===== src/rtl/apb_arbiter_if.sv =====
// apb_arbiter_if
//   Bundles the signals around the two-requester APB arbiter.
//   Requester side: req/addr/wdata/wr/dsize in, done/err/rdata out (x2).
//   APB side: psel/penable/pwrite/paddr/pwdata/pstrb out, prdata/pready/pslverr in.
//   owner: index of the current or last granted requester.
//   modport master : the arbiter (it masters the APB port).
//   modport slave  : the environment (requesters plus APB slave).
interface apb_arbiter_if;
  logic        req0;
  logic [31:0] addr0;
  logic [31:0] wdata0;
  logic        wr0;
  logic [3:0]  dsize0;
  logic        done0;
  logic        err0;
  logic [31:0] rdata0;

  logic        req1;
  logic [31:0] addr1;
  logic [31:0] wdata1;
  logic        wr1;
  logic [3:0]  dsize1;
  logic        done1;
  logic        err1;
  logic [31:0] rdata1;

  logic        psel;
  logic        penable;
  logic        pwrite;
  logic [31:0] paddr;
  logic [31:0] pwdata;
  logic [3:0]  pstrb;
  logic [31:0] prdata;
  logic        pready;
  logic        pslverr;
  logic        owner;

  modport master (
    input  req0, addr0, wdata0, wr0, dsize0,
    output done0, err0, rdata0,
    input  req1, addr1, wdata1, wr1, dsize1,
    output done1, err1, rdata1,
    output psel, penable, pwrite, paddr, pwdata, pstrb, owner,
    input  prdata, pready, pslverr
  );

  modport slave (
    output req0, addr0, wdata0, wr0, dsize0,
    input  done0, err0, rdata0,
    output req1, addr1, wdata1, wr1, dsize1,
    input  done1, err1, rdata1,
    input  psel, penable, pwrite, paddr, pwdata, pstrb, owner,
    output prdata, pready, pslverr
  );
endinterface


===== src/rtl/apb_arbiter.sv =====
// apb_arbiter
//   Round-robin arbiter and APB SETUP/ACCESS sequencer for two requesters
//   (0: core load/store/fetch, 1: debug/DMA) sharing one APB master port.
//   A bounded wait-state timeout forces an error completion when the slave
//   holds pready low for TIMEOUT ACCESS cycles (TIMEOUT=0 disables it).
//   Ports:
//     clk : system clock, rising edge
//     rts : asynchronous active-high reset
//     bus : apb_arbiter_if.master, requester and APB signals
//   Parameters:
//     TO_BITS : width of the wait-state counter (must hold TIMEOUT-1)
//     TIMEOUT : ACCESS cycles allowed with pready low, 0 = no timeout
module apb_arbiter #(
  parameter int unsigned TO_BITS = 10,
  parameter int unsigned TIMEOUT = 1000
) (
  input logic           clk,
  input logic           rts,
  apb_arbiter_if.master bus
);

  typedef enum logic [1:0] {
    IDLE   = 2'd0,
    SETUP  = 2'd1,
    ACCESS = 2'd2
  } state_e;

  localparam bit               TO_EN   = (TIMEOUT != 0);
  localparam logic [TO_BITS-1:0] TO_LAST = TO_EN ? TO_BITS'(TIMEOUT - 1) : '0;
  localparam logic [TO_BITS-1:0] CNT_MAX = '1;

  state_e              state_q;
  logic [TO_BITS-1:0]  cnt_q;
  logic                last_q;
  logic                owner_q;
  logic                psel_q, penable_q, pwrite_q;
  logic [31:0]         paddr_q, pwdata_q;
  logic [3:0]          pstrb_q;
  logic                done0_q, done1_q, err0_q, err1_q;
  logic [31:0]         rdata0_q, rdata1_q;

  logic                elig0, elig1;
  logic                grant_d;
  logic [31:0]         addr_d, wdata_d;
  logic                wr_d;
  logic [3:0]          dsize_d;
  logic                timeout_hit;
  logic                cpl_err_d;
  logic [31:0]         cpl_rdata_d;
  logic [TO_BITS-1:0]  cnt_d;

  // A requester is masked during its own done cycle so a held req re-issues
  // one cycle later instead of being granted twice for one transfer.
  assign elig0   = bus.req0 & ~done0_q;
  assign elig1   = bus.req1 & ~done1_q;
  assign grant_d = (elig0 & elig1) ? ~last_q : elig1;

  assign timeout_hit = TO_EN && (cnt_q == TO_LAST);
  // Timeout completions always report an error with zero data; writes
  // return zero data on a normal completion too.
  assign cpl_err_d   = bus.pready ? bus.pslverr : 1'b1;
  assign cpl_rdata_d = (bus.pready && !pwrite_q) ? bus.prdata : '0;
  // Saturate rather than wrap so a disabled timeout never aliases back to 0.
  assign cnt_d       = (cnt_q == CNT_MAX) ? cnt_q : cnt_q + TO_BITS'(1);

  // NOTE: every output of an always_comb gets a default before any branch;
  // a path that leaves a signal unassigned would infer a latch.
  always_comb begin
    addr_d  = bus.addr0;
    wdata_d = bus.wdata0;
    wr_d    = bus.wr0;
    dsize_d = bus.dsize0;
    if (grant_d) begin
      addr_d  = bus.addr1;
      wdata_d = bus.wdata1;
      wr_d    = bus.wr1;
      dsize_d = bus.dsize1;
    end
  end

  // NOTE: sequential state uses non-blocking assignments only, so every
  // register samples the pre-edge values regardless of statement order.
  always_ff @(posedge clk or posedge rts) begin
    if (rts) begin
      // NOTE: data registers are reset as well, because every output must
      // read 0 while rts is high; last_q=1 hands the first tie to requester 0.
      state_q   <= IDLE;
      cnt_q     <= '0;
      last_q    <= 1'b1;
      owner_q   <= 1'b0;
      psel_q    <= 1'b0;
      penable_q <= 1'b0;
      pwrite_q  <= 1'b0;
      paddr_q   <= '0;
      pwdata_q  <= '0;
      pstrb_q   <= '0;
      done0_q   <= 1'b0;
      done1_q   <= 1'b0;
      err0_q    <= 1'b0;
      err1_q    <= 1'b0;
      rdata0_q  <= '0;
      rdata1_q  <= '0;
    end else begin
      done0_q <= 1'b0;
      done1_q <= 1'b0;
      err0_q  <= 1'b0;
      err1_q  <= 1'b0;
      case (state_q)
        IDLE: begin
          if (elig0 || elig1) begin
            paddr_q   <= addr_d;
            pwdata_q  <= wdata_d;
            pwrite_q  <= wr_d;
            pstrb_q   <= dsize_d;
            psel_q    <= 1'b1;
            penable_q <= 1'b0;
            owner_q   <= grant_d;
            last_q    <= grant_d;
            state_q   <= SETUP;
          end
        end
        SETUP: begin
          penable_q <= 1'b1;
          cnt_q     <= '0;
          state_q   <= ACCESS;
        end
        ACCESS: begin
          if (bus.pready || timeout_hit) begin
            psel_q    <= 1'b0;
            penable_q <= 1'b0;
            state_q   <= IDLE;
            if (owner_q) begin
              done1_q  <= 1'b1;
              err1_q   <= cpl_err_d;
              rdata1_q <= cpl_rdata_d;
            end else begin
              done0_q  <= 1'b1;
              err0_q   <= cpl_err_d;
              rdata0_q <= cpl_rdata_d;
            end
          end else begin
            cnt_q <= cnt_d;
          end
        end
        default: state_q <= IDLE;
      endcase
    end
  end

  assign bus.psel    = psel_q;
  assign bus.penable = penable_q;
  assign bus.pwrite  = pwrite_q;
  assign bus.paddr   = paddr_q;
  assign bus.pwdata  = pwdata_q;
  assign bus.pstrb   = pstrb_q;
  assign bus.owner   = owner_q;
  assign bus.done0   = done0_q;
  assign bus.err0    = err0_q;
  assign bus.rdata0  = rdata0_q;
  assign bus.done1   = done1_q;
  assign bus.err1    = err1_q;
  assign bus.rdata1  = rdata1_q;

endmodule


===== src/flat_wrapper.sv =====
// flat-port wrapper written by rule: the top's interface ports become plain ports
module apb_arbiter_flat 
#(
  parameter int unsigned TO_BITS = 10,
  parameter int unsigned TIMEOUT = 1000
)
  (clk, rts, bus_req0, bus_addr0, bus_wdata0, bus_wr0, bus_dsize0, bus_done0, bus_err0, bus_rdata0, bus_req1, bus_addr1, bus_wdata1, bus_wr1, bus_dsize1, bus_done1, bus_err1, bus_rdata1, bus_psel, bus_penable, bus_pwrite, bus_paddr, bus_pwdata, bus_pstrb, bus_owner, bus_prdata, bus_pready, bus_pslverr);
  apb_arbiter_if bus_i ();
  input logic clk;
  input logic rts;
  input wire logic [$bits(bus_i.req0)-1:0] bus_req0;
  input wire logic [$bits(bus_i.addr0)-1:0] bus_addr0;
  input wire logic [$bits(bus_i.wdata0)-1:0] bus_wdata0;
  input wire logic [$bits(bus_i.wr0)-1:0] bus_wr0;
  input wire logic [$bits(bus_i.dsize0)-1:0] bus_dsize0;
  output wire logic [$bits(bus_i.done0)-1:0] bus_done0;
  output wire logic [$bits(bus_i.err0)-1:0] bus_err0;
  output wire logic [$bits(bus_i.rdata0)-1:0] bus_rdata0;
  input wire logic [$bits(bus_i.req1)-1:0] bus_req1;
  input wire logic [$bits(bus_i.addr1)-1:0] bus_addr1;
  input wire logic [$bits(bus_i.wdata1)-1:0] bus_wdata1;
  input wire logic [$bits(bus_i.wr1)-1:0] bus_wr1;
  input wire logic [$bits(bus_i.dsize1)-1:0] bus_dsize1;
  output wire logic [$bits(bus_i.done1)-1:0] bus_done1;
  output wire logic [$bits(bus_i.err1)-1:0] bus_err1;
  output wire logic [$bits(bus_i.rdata1)-1:0] bus_rdata1;
  output wire logic [$bits(bus_i.psel)-1:0] bus_psel;
  output wire logic [$bits(bus_i.penable)-1:0] bus_penable;
  output wire logic [$bits(bus_i.pwrite)-1:0] bus_pwrite;
  output wire logic [$bits(bus_i.paddr)-1:0] bus_paddr;
  output wire logic [$bits(bus_i.pwdata)-1:0] bus_pwdata;
  output wire logic [$bits(bus_i.pstrb)-1:0] bus_pstrb;
  output wire logic [$bits(bus_i.owner)-1:0] bus_owner;
  input wire logic [$bits(bus_i.prdata)-1:0] bus_prdata;
  input wire logic [$bits(bus_i.pready)-1:0] bus_pready;
  input wire logic [$bits(bus_i.pslverr)-1:0] bus_pslverr;
  assign bus_i.req0 = bus_req0;
  assign bus_i.addr0 = bus_addr0;
  assign bus_i.wdata0 = bus_wdata0;
  assign bus_i.wr0 = bus_wr0;
  assign bus_i.dsize0 = bus_dsize0;
  assign bus_done0 = bus_i.done0;
  assign bus_err0 = bus_i.err0;
  assign bus_rdata0 = bus_i.rdata0;
  assign bus_i.req1 = bus_req1;
  assign bus_i.addr1 = bus_addr1;
  assign bus_i.wdata1 = bus_wdata1;
  assign bus_i.wr1 = bus_wr1;
  assign bus_i.dsize1 = bus_dsize1;
  assign bus_done1 = bus_i.done1;
  assign bus_err1 = bus_i.err1;
  assign bus_rdata1 = bus_i.rdata1;
  assign bus_psel = bus_i.psel;
  assign bus_penable = bus_i.penable;
  assign bus_pwrite = bus_i.pwrite;
  assign bus_paddr = bus_i.paddr;
  assign bus_pwdata = bus_i.pwdata;
  assign bus_pstrb = bus_i.pstrb;
  assign bus_owner = bus_i.owner;
  assign bus_i.prdata = bus_prdata;
  assign bus_i.pready = bus_pready;
  assign bus_i.pslverr = bus_pslverr;
  apb_arbiter #(.TO_BITS(TO_BITS), .TIMEOUT(TIMEOUT)) u_core (.clk(clk), .rts(rts), .bus(bus_i));
endmodule

===== config.mk =====
export PLATFORM = asap7
export DESIGN_NAME = apb_arbiter_flat
export DESIGN_NICKNAME = d
export VERILOG_FILES = /design/src/rtl/apb_arbiter_if.sv /design/src/rtl/apb_arbiter.sv /design/src/flat_wrapper.sv
export SDC_FILE = /design/constraint.sdc
export NUM_CORES = 1
export LEC_CHECK = 0
export BUFFER_PORTS_ARGS = -buffer_cell BUFx2_ASAP7_75t_R
export CAP_MARGIN = 10
export CORE_ASPECT_RATIO = 0.8
export CORE_UTILIZATION = 30
export CORNER = BC
export CTS_CLUSTER_SIZE = 30
export DETAILED_ROUTE_END_ITERATION = 10
export REMOVE_ABC_BUFFERS = 1
export SYNTH_ARGS = -nofsm -noshare
export SYNTH_HDL_FRONTEND = slang
export SYNTH_SLANG_ARGS = --single-unit

===== constraint.sdc =====
# times in ps, capacitances in fF
create_clock -name clk -period 410 [get_ports clk]
set_input_delay 41 -clock clk [delete_from_list [all_inputs] [get_ports clk]]
set_output_delay 41 -clock clk [all_outputs]
set_load 0.5 [all_outputs]

===== asap7_excerpts/config.mk =====
# Some lines of asap7/config.mk
# A value set with ?= is a default, which the design's own settings replace.
export DONT_USE_CELLS          = *x1p*_ASAP7* *xp*_ASAP7*
export DONT_USE_CELLS          += SDF* ICG*
export IO_PLACER_H             ?= M4
export IO_PLACER_V             ?= M5
export PLACE_DENSITY ?= 0.60
export MIN_ROUTING_LAYER       ?= M2
export MIN_CLK_ROUTING_LAYER   ?= M4
export MAX_ROUTING_LAYER       ?= M7

===== asap7_excerpts/tech.lef =====
# Some lines of asap7/lef/asap7_tech_1x_201209.lef
LAYER M2
  TYPE ROUTING ;
  DIRECTION HORIZONTAL ;
  WIDTH 0.018 ;
  PITCH 0.045 0.036 ;
END M2
LAYER M3
  TYPE ROUTING ;
  DIRECTION VERTICAL ;
  PITCH 0.036 ;
  WIDTH 0.018 ;
END M3
LAYER M4
  TYPE ROUTING ;
  DIRECTION HORIZONTAL ;
  PITCH 0.048 ;
  WIDTH 0.024 ;
END M4
LAYER M5
  TYPE ROUTING ;
  DIRECTION VERTICAL ;
  PITCH 0.048 ;
  WIDTH 0.024 ;
END M5
LAYER M6
  TYPE ROUTING ;
  DIRECTION HORIZONTAL ;
  PITCH 0.064 ;
  WIDTH 0.032 ;
END M6
LAYER M7
  TYPE ROUTING ;
  DIRECTION VERTICAL ;
  PITCH 0.064 ;
  WIDTH 0.032 ;
  TYPE ROUTING ;
  DIRECTION VERTICAL ;
END M7
# Some lines of asap7/lef/asap7sc7p5t_28_R_1x_220121a.lef
SITE asap7sc7p5t
  CLASS CORE ;
  SIZE 0.054 BY 0.270 ;
END asap7sc7p5t

===== asap7_excerpts/setRC.tcl =====
# Some lines of asap7/setRC.tcl
# Resistance in kohm and capacitance in fF, per um of wire. Final timing uses extracted values instead.
set_layer_rc -layer M2 -resistance 4.62311E-02 -capacitance 1.84542E-01
set_layer_rc -layer M3 -resistance 3.63251E-02 -capacitance 1.53955E-01
set_layer_rc -layer M4 -resistance 2.03083E-02 -capacitance 1.89434E-01
set_layer_rc -layer M5 -resistance 1.93005E-02 -capacitance 1.71593E-01
set_layer_rc -layer M6 -resistance 1.18619E-02 -capacitance 1.76146E-01
set_layer_rc -layer M7 -resistance 1.25311E-02 -capacitance 1.47030E-01
set_wire_rc -signal -resistance 3.23151E-02 -capacitance 1.73323E-01
set_wire_rc -clock -resistance 5.13971E-02 -capacitance 1.44549E-01

===== asap7_excerpts/cells.lib =====
/* Parts of the Liberty data used for synthesis and timing (excerpt, values as in the source). It
   holds, for a selection of cell families, the type with the most instances after synthesis of the
   first run. It also covers part of the worst setup path after synthesis of the first run. Some of
   that path's arcs have their delay table, with only the index points near the path's slews and
   loads. The other tables are samples, cut to their first index points. Units and nominal
   conditions, the same in each file, are given once. Other cells, attributes and tables are
   omitted. */
/* asap7/lib/NLDM/asap7sc7p5t_AO_RVT_FF_nldm_211120.lib.gz */
library (asap7sc7p5t_AO_RVT_FF_nldm_211120) {
  delay_model : table_lookup;
  capacitive_load_unit (1,ff);
  leakage_power_unit : "1pW";
  time_unit : "1ps";
  voltage_unit : "1V";
  nom_temperature : 0;
  nom_voltage : 0.77;
  operating_conditions (PVT_0P77V_0C) {
    process : 1;
    temperature : 0;
    voltage : 0.77;
  }
  lu_table_template (delay_template_7x7_x1) {
    variable_1 : input_net_transition;
    variable_2 : total_output_net_capacitance;
  }
  cell (AO21x2_ASAP7_75t_R) {
    area : 0.10206;
    pin (Y) {
      direction : output;
      function : "(A1 * A2) + (B)";
      max_capacitance : 92.16;
      timing () {
        related_pin : "A2";
        timing_sense : positive_unate;
        timing_type : combinational;
        cell_fall (delay_template_7x7_x1) {
          index_1 ("20, 40");
          index_2 ("1.44, 2.88, 5.76, 11.52");
          values ( \
            "21.1075, 23.5467, 27.6445, 34.8209", \
            "25.8621, 28.4088, 32.6052, 39.9467" \
          );
        }
      }
    }
    pin (A1) {
      direction : input;
      capacitance : 0.619635;
      rise_capacitance : 0.619635;
      fall_capacitance : 0.612907;
    }
    pin (A2) {
      direction : input;
      capacitance : 0.635558;
      rise_capacitance : 0.635482;
      fall_capacitance : 0.635558;
    }
    pin (B) {
      direction : input;
      capacitance : 0.635811;
      rise_capacitance : 0.628616;
      fall_capacitance : 0.635811;
    }
  }
}
/* asap7/lib/NLDM/asap7sc7p5t_INVBUF_RVT_FF_nldm_220122.lib.gz */
library (asap7sc7p5t_INVBUF_RVT_FF_nldm_211120) {
  lu_table_template (delay_template_7x7_x1) {
    variable_1 : input_net_transition;
    variable_2 : total_output_net_capacitance;
  }
  power_lut_template (power_template_7x7_x1) {
    variable_1 : input_transition_time;
    variable_2 : total_output_net_capacitance;
  }
  cell (BUFx2_ASAP7_75t_R) {
    area : 0.0729;
    pin (Y) {
      direction : output;
      function : "A";
      max_capacitance : 92.16;
      timing () {
        related_pin : "A";
        timing_sense : positive_unate;
        timing_type : combinational;
        cell_rise (delay_template_7x7_x1) {
          index_1 ("5, 10, 20");
          index_2 ("5.76, 11.52, 23.04");
          values ( \
            "19.2469, 27.0069, 42.2618", \
            "20.7855, 28.5441, 43.7948", \
            "23.4934, 31.2509, 46.5124" \
          );
        }
      }
    }
    pin (A) {
      direction : input;
      capacitance : 0.577042;
      rise_capacitance : 0.577042;
      fall_capacitance : 0.576706;
    }
  }
  cell (INVx1_ASAP7_75t_R) {
    area : 0.04374;
    leakage_power () {
      value : 32.6162;
    }
    pin (Y) {
      direction : output;
      function : "!A";
      max_capacitance : 46.08;
      internal_power () {
        related_pin : "A";
        rise_power (power_template_7x7_x1) {
          index_1 ("5, 10, 20");
          index_2 ("0.72, 1.44");
          values ( \
            "0.156114, 0.160783", \
            "0.150311, 0.153121", \
            "0.152338, 0.153436" \
          );
        }
      }
    }
    pin (A) {
      direction : input;
      capacitance : 0.683716;
      rise_capacitance : 0.683678;
      fall_capacitance : 0.683716;
    }
  }
  cell (INVx2_ASAP7_75t_R) {
    area : 0.05832;
    pin (Y) {
      direction : output;
      function : "!A";
      max_capacitance : 92.16;
      timing () {
        related_pin : "A";
        timing_sense : negative_unate;
        timing_type : combinational;
        cell_rise (delay_template_7x7_x1) {
          index_1 ("10, 20, 40");
          index_2 ("1.44, 2.88, 5.76, 11.52");
          values ( \
            "6.27745, 8.52927, 12.3304, 19.9639", \
            "8.25895, 11.2629, 15.8389, 23.4689", \
            "10.978, 14.9511, 21.1601, 30.3434" \
          );
        }
      }
    }
    pin (A) {
      direction : input;
      capacitance : 1.32045;
      rise_capacitance : 1.31949;
      fall_capacitance : 1.32045;
    }
  }
}
/* asap7/lib/NLDM/asap7sc7p5t_SIMPLE_RVT_FF_nldm_211120.lib.gz */
library (asap7sc7p5t_SIMPLE_RVT_FF_nldm_250407) {
  cell (NAND2x1_ASAP7_75t_R) {
    area : 0.08748;
    cell_leakage_power : 73.0228;
    leakage_power () {
      value : 73.0228;
    }
    pin (Y) {
      direction : output;
      function : "(!A) + (!B)";
      max_capacitance : 46.08;
    }
    pin (A) {
      direction : input;
      capacitance : 1.07898;
      rise_capacitance : 1.07898;
      fall_capacitance : 1.04531;
    }
    pin (B) {
      direction : input;
      capacitance : 1.08055;
      rise_capacitance : 1.07894;
      fall_capacitance : 1.08055;
    }
  }
}
/* asap7/lib/NLDM/asap7sc7p5t_SEQ_RVT_FF_nldm_220123.lib */
library (asap7sc7p5t_SEQ_RVT_FF_nldm_220123) {
  lu_table_template (delay_template_7x7) {
    variable_1 : input_net_transition;
    variable_2 : total_output_net_capacitance;
  }
  power_lut_template (passive_power_template_7x1) {
    variable_1 : input_transition_time;
  }
  cell (DFFASRHQNx1_ASAP7_75t_R) {
    area : 0.37908;
    leakage_power () {
      value : 190.671;
    }
    pin (QN) {
      direction : output;
      function : "IQN";
      max_capacitance : 46.08;
      timing () {
        related_pin : "CLK";
        timing_sense : non_unate;
        timing_type : rising_edge;
        cell_fall (delay_template_7x7) {
          index_1 ("5, 10");
          index_2 ("1.44, 2.88, 5.76");
          values ( \
            "40.4407, 46.7566, 56.3899", \
            "41.9779, 48.2945, 57.9249" \
          );
        }
      }
    }
    pin (CLK) {
      direction : input;
      capacitance : 0.503152;
      rise_capacitance : 0.503152;
      fall_capacitance : 0.502958;
      internal_power () {
        when : "(!D * !RESETN * !SETN * !QN)";
        rise_power (passive_power_template_7x1) {
          index_1 ("5, 10, 20");
          values ( \
            "0.3345, 0.32966, 0.324972" \
          );
        }
      }
    }
    pin (D) {
      direction : input;
      capacitance : 0.623429;
      rise_capacitance : 0.623429;
      fall_capacitance : 0.620511;
    }
    pin (RESETN) {
      direction : input;
      capacitance : 0.802909;
      rise_capacitance : 0.802909;
      fall_capacitance : 0.800303;
    }
    pin (SETN) {
      direction : input;
      capacitance : 1.16446;
      rise_capacitance : 1.16211;
      fall_capacitance : 1.16446;
    }
    ff (IQN,IQNN) {
      clear : "!SETN";
      clocked_on : "CLK";
      next_state : "!D";
      preset : "!RESETN";
    }
  }
}

==> The excerpt's cells in the synthesized netlist of the first run <==
{ "synth_cells_by_type": {"columns": ["cell", "n", "total_area_um2"], "rows": [
  ["INVx1", 221, 9.667],
  ["DFFASRHQNx1", 153, 57.999],
  ["NAND2x1", 73, 6.386],
  ["BUFx2", 40, 2.916],
  ["AO21x2", 2, 0.204],
  ["INVx2", 2, 0.117],
  ["types not in the excerpt (22)", 377, 37.966],
  ["total", 868, 115.255]
]} }

==> Worst setup path after synthesis of the first run, arc by arc <==
OpenSTA, ideal clock, no wires.
{ "synth_launch": {"path_type": "register to register", "launch_clk_at_ps": 0.0} }
{ "synth_arcs": {"columns": ["cell", "pins", "edge_in_out", "input_transition_ps", "load_cap_fF", "cell_delay_ps"], "rows": [
  ["DFFASRHQNx1", "CLK -> QN", "rise -> fall", 0.0, 5.15, 52.8],
  ["OR3x1", "A -> Y", "fall -> fall", 37.6, 2.91, 33.0],
  ["OR5x1", "D -> Y", "fall -> fall", 19.7, 2.93, 42.0],
  ["AO21x2", "A2 -> Y", "fall -> fall", 22.8, 4.56, 26.6],
  ["INVx2", "A -> Y", "fall -> rise", 15.8, 4.34, 12.3],
  ["BUFx2", "A -> Y", "rise -> rise", 16.3, 6.20, 23.1],
  ["AO21x1", "A1 -> Y", "rise -> rise", 21.4, 0.62, 14.5]
]} }
{ "synth_path_end": {"arrival_time_ps": 204.3, "t_required_ps": 395.3, "slack_ps": 190.9} }

==> results of run 1 <==
## critical path, cell delays in order (launching register included)
cell         delay, ps
DFFASRHQNx1         58
OR3x1               36
OR5x1               44
AO21x2              53
INVx2               65
OA21x2              27
## cell usage after synthesis
master	n
XNOR2x2	1
AND5x1	2
NOR3x1	3
NAND2x2	1
AND4x1	1
AOI21x1	70
OA211x2	72
OR4x1	7
AND3x1	37
NAND2x1	73
TIEHIx1	1
OR5x1	1
BUFx3	10
AO21x1	71
INVx2	2
OAI21x1	5
AO221x1	1
AO21x2	2
AO22x1	1
NOR2x1	6
AO32x1	1
BUFx2	40
INVx1	221
OR2x2	5
DFFASRHQNx1	153
OA21x2	4
OR3x1	6
AND2x2	71
## state kept, by name, indices dropped and copies added (netlist names), 2 cells and up
| register | flops |
|---|---|
| u_core.cnt_q | 10 |
| u_core.bus.pwdata | 32 |
| u_core.bus.paddr | 32 |
| u_core.bus.rdata0 | 32 |
| u_core.state_q | 2 |
| u_core.bus.pstrb | 4 |
| u_core.bus.rdata1 | 32 |
## layer usage
| layer | GRT usage (%) | vias to the layer above | wire (um) | share of wire [%] |
|---|---|---|---|---|
| M1 | - | 3513 | - | - |
| M2 | 17.8 | 4990 | 1150 | 37 |
| M3 | 13.8 | 671 | 1300 | 42 |
| M4 | 5.61 | 182 | 453 | 15 |
| M5 | 2.64 | 0 | 163 | 5.3 |
| M6 | 0 | 0 | 0 | 0 |
| M7 | 0 | - | 0 | 0 |
## worst paths after layout
check | startpoint | end
min in group asynchronous | rts | u_core.bus.pwdata[22]
worst min register to register | u_core.bus.paddr[30] | u_core.bus.paddr[30]
max in group asynchronous | rts | u_core.bus.paddr[11]
worst max register to register | u_core.cnt_q[0] | u_core.bus.err0
worst min-delay path | bus_wdata1[13] | u_core.bus.pwdata[13]
worst max-delay path | u_core.cnt_q[0] | u_core.bus.err0
## power by group
part	switching (mW)	total (mW)	internal, mW
logic	0.614	1.32	0.705
registers	0.181	1.10	0.919
clock network	0.283	0.695	0.412
## timing repair
item,CTS,global route
endpoints found under the hold margin,2,32
hold buffers,1,28
gates resized for setup,0,0
## cell families (layout without fill, tap and decap cells)
kind of cell | count (synthesis) | count (layout) | synth area share (%)
buffers and inverters | 273 | 609 | 11.8
AOI/OAI and AO/OA | 227 | 227 | 21.1
and+or+nand+nor | 213 | 213 | 16.6
DFF | 153 | 153 | 50.3
other | 1 | 153 | 0.0380
xor gates and xnor gates | 1 | 1 | 0.139
## layout make-up
type,instances,area [um^2]
clock inverters,13,1.94
inverters,223,9.81
repair buffers,354,26.2
tie cells,153,6.69
well taps,128,3.73
fillers,1923,222
multi-input cells,441,43.6
flip-flops and latches,153,58.0
clock buffers,19,5.55
## stage by stage
stage               instance area (um^2)  total power, mW  setup WS [ps]
global route                         156             3.25           92.8
detailed placement                   146             2.44            109
CTS                                  154             3.14            103
finish                               156             3.12            102
global placement                     146             2.43            109
floorplan                            118             2.01          -32.5
==> flow_metrics.tcl, run 1 <==
set metrics [dict create \
    status "complete, but fails checks" \
    violations "negative hold slack" \
    critical_path_class "reg -> reg" \
    insertion_delay_ps 65 \
    leakage_nw 77.5 \
    finalHoldViolCount 2 \
    numCtsBuffers 17 \
    cts_tree "done" \
    pin_count 316 \
    die_x_um 23.9 \
    post-route-period-util_pct 75.0 \
    start_util_pct 30.5 \
    cts_max_level 4 \
    skew_ps 11.6 \
    final_common_cell "BUFx2" \
    area_growth_syn_to_layout_pct 35.0 \
    whs_ps -0.308 \
    cts.path.max_buffers 2 \
    max-cap-violations 0 \
    cts.sinks 153 \
    cts_setup_buffers 0 \
    drt-initial-drc-count 208 \
    grt_pass1_wl_um 4710 \
    wl_per_cell_um 2.07 \
    placed_cells 1423 \
    drtPass1Iterations 4 \
    syn-cell-area_um2 115 \
    row_count 64 \
    gp_congestion 0.563 \
    seq_area_frac_synth_pct 50.3 \
    clk_pin_slew_ps 13 \
    crit_arrival_ps 351 \
    syn_inst 868 \
    tightest_slew_ps 200 \
    synth.top_cell.area_share_pct 50.3 \
    synth_area_leaders "DFFASRHQNx1, INVx1, OA211x2" \
    worst-r2r-cell-count 5 \
    synth.distinct_cells 28 \
    reg2reg_slack_ps 102 \
    grt_pass1_vias 8742 \
    wl_um 3070 \
    drv_slew 0 \
    tns_ps 0 \
    rsz0062_at_grt "false" \
    required_ps 454 \
    power.density_nw_per_um2 20000 \
    dp_hpwl_um 2290 \
    fin_cells 1484 \
    min_path_cells 4 \
    grt_max_degree 60 \
    vias_per_cell 6.30 \
    utilization_pct 41.2 \
    num_vias 9356 \
    fin_crit_ps 308 \
    core_area_um2 378 \
    setup_viol 0 \
    ant_nets 0 \
    cts_root_buf "BUFx8" \
    start_kind "register" \
    dieHeight_um 19.5 \
    antennaDiodeCount 0 \
    fin_nets 1519 \
    relSlewSlack_pct 37.4 \
    grt_util_all_layers_pct 7.99 \
    drive_gt1_share_pct 40.2 \
    drc 0 \
    crit_fanout 34 \
    syn_avg_cell_area_um2 0.133 \
    final_cell_mix "BUFx2, INVx1, DFFASRHQNx1, TIEHIx1, NAND2x1" \
    die-area_um2 467 \
    maxClockFrequency_mhz 3250 \
    grt-ovfl-total 0 \
    synth_area_leader_cell "DFFASRHQNx1" \
    synth_warnings 1 \
    cp-end-kind "register" \
    vdd_drop_max_mv 7.50 \
    io_buffers 315 \
    hold_class "in -> reg" \
    synth.ff_latch_count 153 \
]
No activity file was read; power rests on OpenSTA's default activity.
==> run 2: changes to the inputs <==
clock period = 259 ps   (was 410 ps; I/O delays follow)
==> run 2 against run 1 <==
Against the previous run: the flow now finishes without violations; sequential power is 55% higher; via count grew 6.2%; worst setup slack got worse by 98 ps; clock skew shrank 6.4 ps; total power rose by 67%; clock power is 63% higher; combinational power is 80% higher; non-clock buffer count up 173; cell area increased by 8.9%; flip-flop and latch count is the same; count of clock-buffer cells in the layout decreased by 1; critical path type unchanged; critical endpoint is now u_core.bus.pwdata[1].
==> flow_metrics.tcl, run 2 (synthesized netlist as in run 1, its figures left out) <==
set metrics [dict create \
    leakage_nw 87.2 \
    fill_cells 1859 \
    cts.path.max_buffers 2 \
    drc 0 \
    hold_buffers 184 \
    crit_start "u_core.bus.done0" \
    gp_congestion 0.582 \
    slowest_delay_ps 47 \
    min-delay-start "bus_prdata[13]" \
    clk_pin_slew_ps 12 \
    worst-r2r-cell-count 5 \
    final_common_cell "BUFx2" \
    tightest_slew_ps 291 \
    vdd_drop_max_mv 12.5 \
    rr_startpoint "u_core.bus.done0" \
    numCtsBuffers 17 \
    wl_um 3120 \
    cts_setup_buffers 0 \
    power.density_nw_per_um2 30700 \
    grt_pass1_vias 9422 \
    hold_class "in -> reg" \
    status "finished clean" \
    reg2reg_to "u_core.bus.pwdata[1]" \
    num_vias 9936 \
    dp_slack_ps 27.3 \
    critical_path_class "reg -> reg" \
    required_ps 300 \
    cts.sinks 153 \
    drtPass1Iterations 4 \
    grt-ovfl-total 0 \
    dp_hpwl_um 2320 \
    crit_fanout 71 \
    grt_util_all_layers_pct 8.13 \
    utilization_pct 44.8 \
    start_kind "register" \
    reg2reg_slack_ps 4 \
    final_cell_mix "BUFx2, INVx1, DFFASRHQNx1, TIEHIx1, NAND2x1" \
    die_x_um 23.9 \
    post-route-period-util_pct 98.3 \
    dieHeight_um 19.5 \
    core_area_um2 378 \
    pin_count 316 \
    cts-resized-gates 0 \
    drv_slew 0 \
    setup_viol 0 \
    area_growth_syn_to_layout_pct 47.0 \
    antennaDiodeCount 0 \
    row_count 64 \
    wl_per_cell_um 1.88 \
    rsz0062_at_grt "false" \
    insertion_delay_ps 60 \
    grt_max_degree 72 \
    fin_nets 1692 \
    finalHoldViolCount 0 \
    cp-end-kind "register" \
    maxClockFrequency_mhz 3930 \
    vias_per_cell 6.00 \
    max-cap-violations 0 \
    cts_tree "done" \
    crit_slowest_cell "DFFASRHQNx1" \
    worst_slack_ps 4.36 \
    cts_root_buf "BUFx8" \
    min_to "u_core.bus.rdata1[13]" \
    ant_nets 0 \
    grt_pass1_wl_um 4820 \
    drt-initial-drc-count 182 \
    min_path_cells 4 \
    fin_crit_ps 255 \
    drive_gt1_share_pct 47.0 \
    cts_max_level 4 \
    crit_chain "AO22x1 > AND2x2 > NAND2x2 > BUFx6f > AOI21x1" \
    relSlewSlack_pct 9.03 \
    whs_ps 2.52 \
    die-area_um2 467 \
    start_util_pct 30.5 \
    crit_arrival_ps 295 \
    skew_ps 5.23 \
    io_buffers 315 \
]
==> run 2: cell types whose count changed in the layout (fill, tap and decap cells not counted), sizes merged <==
cell	before	now
CKINVDC	3	5
BUF	373	545
INV	233	232
==> run 2: stage by stage <==
step | power (mW) | area [um^2] | cells | setup TNS (ps)
5_1_grt | 5.39 | 169 | 1657 | 0
3_5_place_dp | 3.91 | 148 | 1439 | 0
3_3_place_gp | 3.89 | 148 | 1439 | 0
2_1_floorplan | 3.19 | 118 | 970 | -21555
4_1_cts | 5.23 | 169 | 1655 | 0
6_report | 5.20 | 169 | 1657 | 0
==> run 2: area by class of cell <==
class	instances	area, um^2	area share [%]
Tie cell	153	6.69	3.95
Multi-Input combinational cell	441	43.6	25.8
Sequential cell	153	58.0	34.2
Inverter	223	9.81	5.79
Tap cell	128	3.73	2.20
Clock inverter	14	2.55	1.51
Clock buffer	18	5.54	3.27
Timing Repair Buffer	527	39.4	23.3
==> run 2: power by group <==
group / switching, mW / internal, mW / leakage, nW
combinational: 1.07 / 1.30 / 63.2
clock: 0.470 / 0.659 / 6.85
sequential: 0.247 / 1.45 / 17.1
total: 1.79 / 3.41 / 87.2
==> run 2: critical path, delay by kind of cell, from the launching register on <==
kind / cells / cell delay (ps)
and+or+nand+nor: 2 / 26
buffers and inverters: 1 / 21
DFF: 1 / 47
AOI/OAI and AO/OA: 2 / 52
==> run 2: worst max-delay path by stage <==
stage	cells past startpoint	end
floorplan	6	u_core.bus.paddr[0]
global placement	7	u_core.bus.pwdata[2]
detailed placement	6	u_core.bus.rdata0[29]
CTS	8	u_core.bus.pwdata[2]
global route	8	u_core.bus.pwdata[15]
finish	5	u_core.bus.pwdata[1]
==> run 2: layer usage <==
| layer | track usage [%] | share of wire, % | routed length [um] | up-vias |
|---|---|---|---|---|
| M1 | - | - | - | 3859 |
| M2 | 17.6 | 37 | 1140 | 5224 |
| M3 | 14.4 | 43 | 1360 | 644 |
| M4 | 5.28 | 14 | 440 | 205 |
| M5 | 3.04 | 5.6 | 176 | 2 |
| M6 | 0 | 0 | 0 | 2 |
| M7 | 0.0958 | 0.13 | 4 | - |
==> run 3: changes to the inputs <==
CORE_UTILIZATION = 47   (was 30)
PLACE_DENSITY = 0.79   (was not set)
==> run 3 against run 2 <==
Against the previous run: routed wire length hardly changed; critical path type unchanged; clock power is 23% lower; critical path depth is 3 higher; largest cell class unchanged; sequential power hardly changed.
==> flow_metrics.tcl, run 3 (synthesized netlist as in run 1, its figures left out) <==
set metrics [dict create \
    status "finished clean" \
    final_cell_mix "BUFx2, INVx1, DFFASRHQNx1, TIEHIx1, NAND2x1" \
    crit_fanout 39 \
    pin_count 316 \
    min_to "u_core.bus.pwdata[22]" \
    insertion_delay_ps 61 \
    tightest_slew_ps 264 \
    relSlewSlack_pct 17.6 \
    vias_per_cell 6.20 \
    clk_pin_slew_ps 16 \
    cts.sinks 153 \
    clock_power_share_pct 17.6 \
    grt-ovfl-total 0 \
    wl_per_cell_um 1.85 \
    whs_ps 1.60 \
    total_power_mw 4.96 \
    cts-resized-gates 0 \
    start_kind "register" \
    reg2reg_to "u_core.bus.paddr[7]" \
    reg2reg_slack_ps 13 \
    die_x_um 19.5 \
    min_path_cells 5 \
    grt_pass1_wl_um 4910 \
    drc 0 \
    min-delay-start "bus_wdata0[22]" \
    p_sw_share_pct 35.5 \
    crit_arrival_ps 291 \
    rsz0062_at_grt "false" \
    ant_nets 0 \
    max-cap-violations 0 \
    start_util_pct 48.0 \
    setup_viol 0 \
    post-route-period-util_pct 95.0 \
    grt_pass1_vias 10199 \
    grt_max_degree 72 \
    critical_path_class "reg -> reg" \
    power.density_nw_per_um2 28900 \
    dieHeight_um 16.0 \
    required_ps 304 \
    cts_root_buf "BUFx4" \
    p_switching_mw 1.76 \
    cts_max_level 4 \
    final_common_cell "BUFx2" \
    wl_um 3120 \
    grt_util_all_layers_pct 12.1 \
    vdd_drop_max_mv 9.79 \
    antennaDiodeCount 0 \
    io_buffers 315 \
    hold_class "in -> reg" \
    skew_ps 3.57 \
    leakage_nw 87.5 \
    num_vias 10436 \
    drive_gt1_share_pct 48.7 \
    worst-r2r-cell-count 8 \
    core_area_um2 240 \
    power_frac_seq_pct 34.2 \
    cp-end-kind "register" \
    fin_crit_ps 246 \
    dp_hpwl_um 2180 \
    internal_power_mw 3.20 \
    p_comb_share_pct 48.2 \
    numCtsBuffers 17 \
    row_count 51 \
    fill_cells 1148 \
    maxClockFrequency_mhz 4060 \
    drv_slew 0 \
    rr_startpoint "u_core.bus.done0" \
    die-area_um2 312 \
    cts_tree "done" \
    cts.path.max_buffers 2 \
    area_growth_syn_to_layout_pct 48.8 \
    gp_congestion 0.572 \
    fin_nets 1743 \
    cts_setup_buffers 0 \
    drt-initial-drc-count 237 \
    drtPass1Iterations 4 \
    finalHoldViolCount 0 \
]
[run 3: cell type report]
type                    count  area, um^2  area share (%)
clock buffers              18        3.60            2.10
flip-flops and latches    153        58.0            33.8
inverters                 223        9.81            5.72
multi-input cells         441        43.6            25.4
well taps                 102        2.97            1.73
repair buffers            578        43.1            25.1
clock inverters            14        3.67            2.14
tie cells                 153        6.69            3.90
[run 3: timing repair]
action / CTS / global route
hold buffers: 221 / 13
endpoints found under the setup margin: 0 / 0
endpoints found under the hold margin: 174 / 15
[run 3: layer usage]
metal / wire length (um) / up-vias / global-route usage, %
M6: 2 / 0 / 0.0802
M4: 462 / 212 / 6.52
M1: - / 3961 / -
M5: 181 / 4 / 4.30
M2: 948 / 5378 / 23.9
M3: 1530 / 881 / 24.5
M7: 0 / - / 0
[run 3: critical path, cell delays in order, from the launching register on]
cell and delay, ps:
DFFASRHQNx1 47, AO22x1 24, AND2x2 18, NAND2x2 9, INVx1 25, BUFx6f 25, OA211x2 42, BUFx2 15
AOI21x1 8
[run 3: worst max-delay path by stage]
stage                                        to  cells after the start             start
after CTS                   u_core.bus.paddr[7]                      8  u_core.bus.done0
final                       u_core.bus.paddr[7]                      8  u_core.bus.done0
after global placement    u_core.bus.rdata0[10]                      6   u_core.cnt_q[8]
after global routing       u_core.bus.paddr[15]                      8  u_core.bus.done0
after detailed placement  u_core.bus.rdata0[14]                      6   u_core.cnt_q[8]
after floorplan             u_core.bus.paddr[0]                      6  u_core.bus.done0
[run 3: per-stage QoR]
stage	TNS (ps)	setup WS (ps)	cell area [um^2]	utilization (%)	instances
final	0	12.9	171	71.4	1682
after global routing	0	11.5	171	71.4	1682
after CTS	0	26.0	171	71.0	1669
after detailed placement	0	31.2	147	61.3	1416
after global placement	0	35.6	147	61.3	1416
after floorplan	-21555	-183	118	-	970
[run 3: power by group through the flow]
stage / clock, mW / combinational (mW) / sequential, mW
floorplan: 0 / 1.45 / 1.73
global placement: 0 / 2.14 / 1.71
detailed placement: 0 / 2.17 / 1.71
CTS: 0.879 / 2.37 / 1.70
global route: 0.908 / 2.50 / 1.72
finish: 0.872 / 2.39 / 1.70
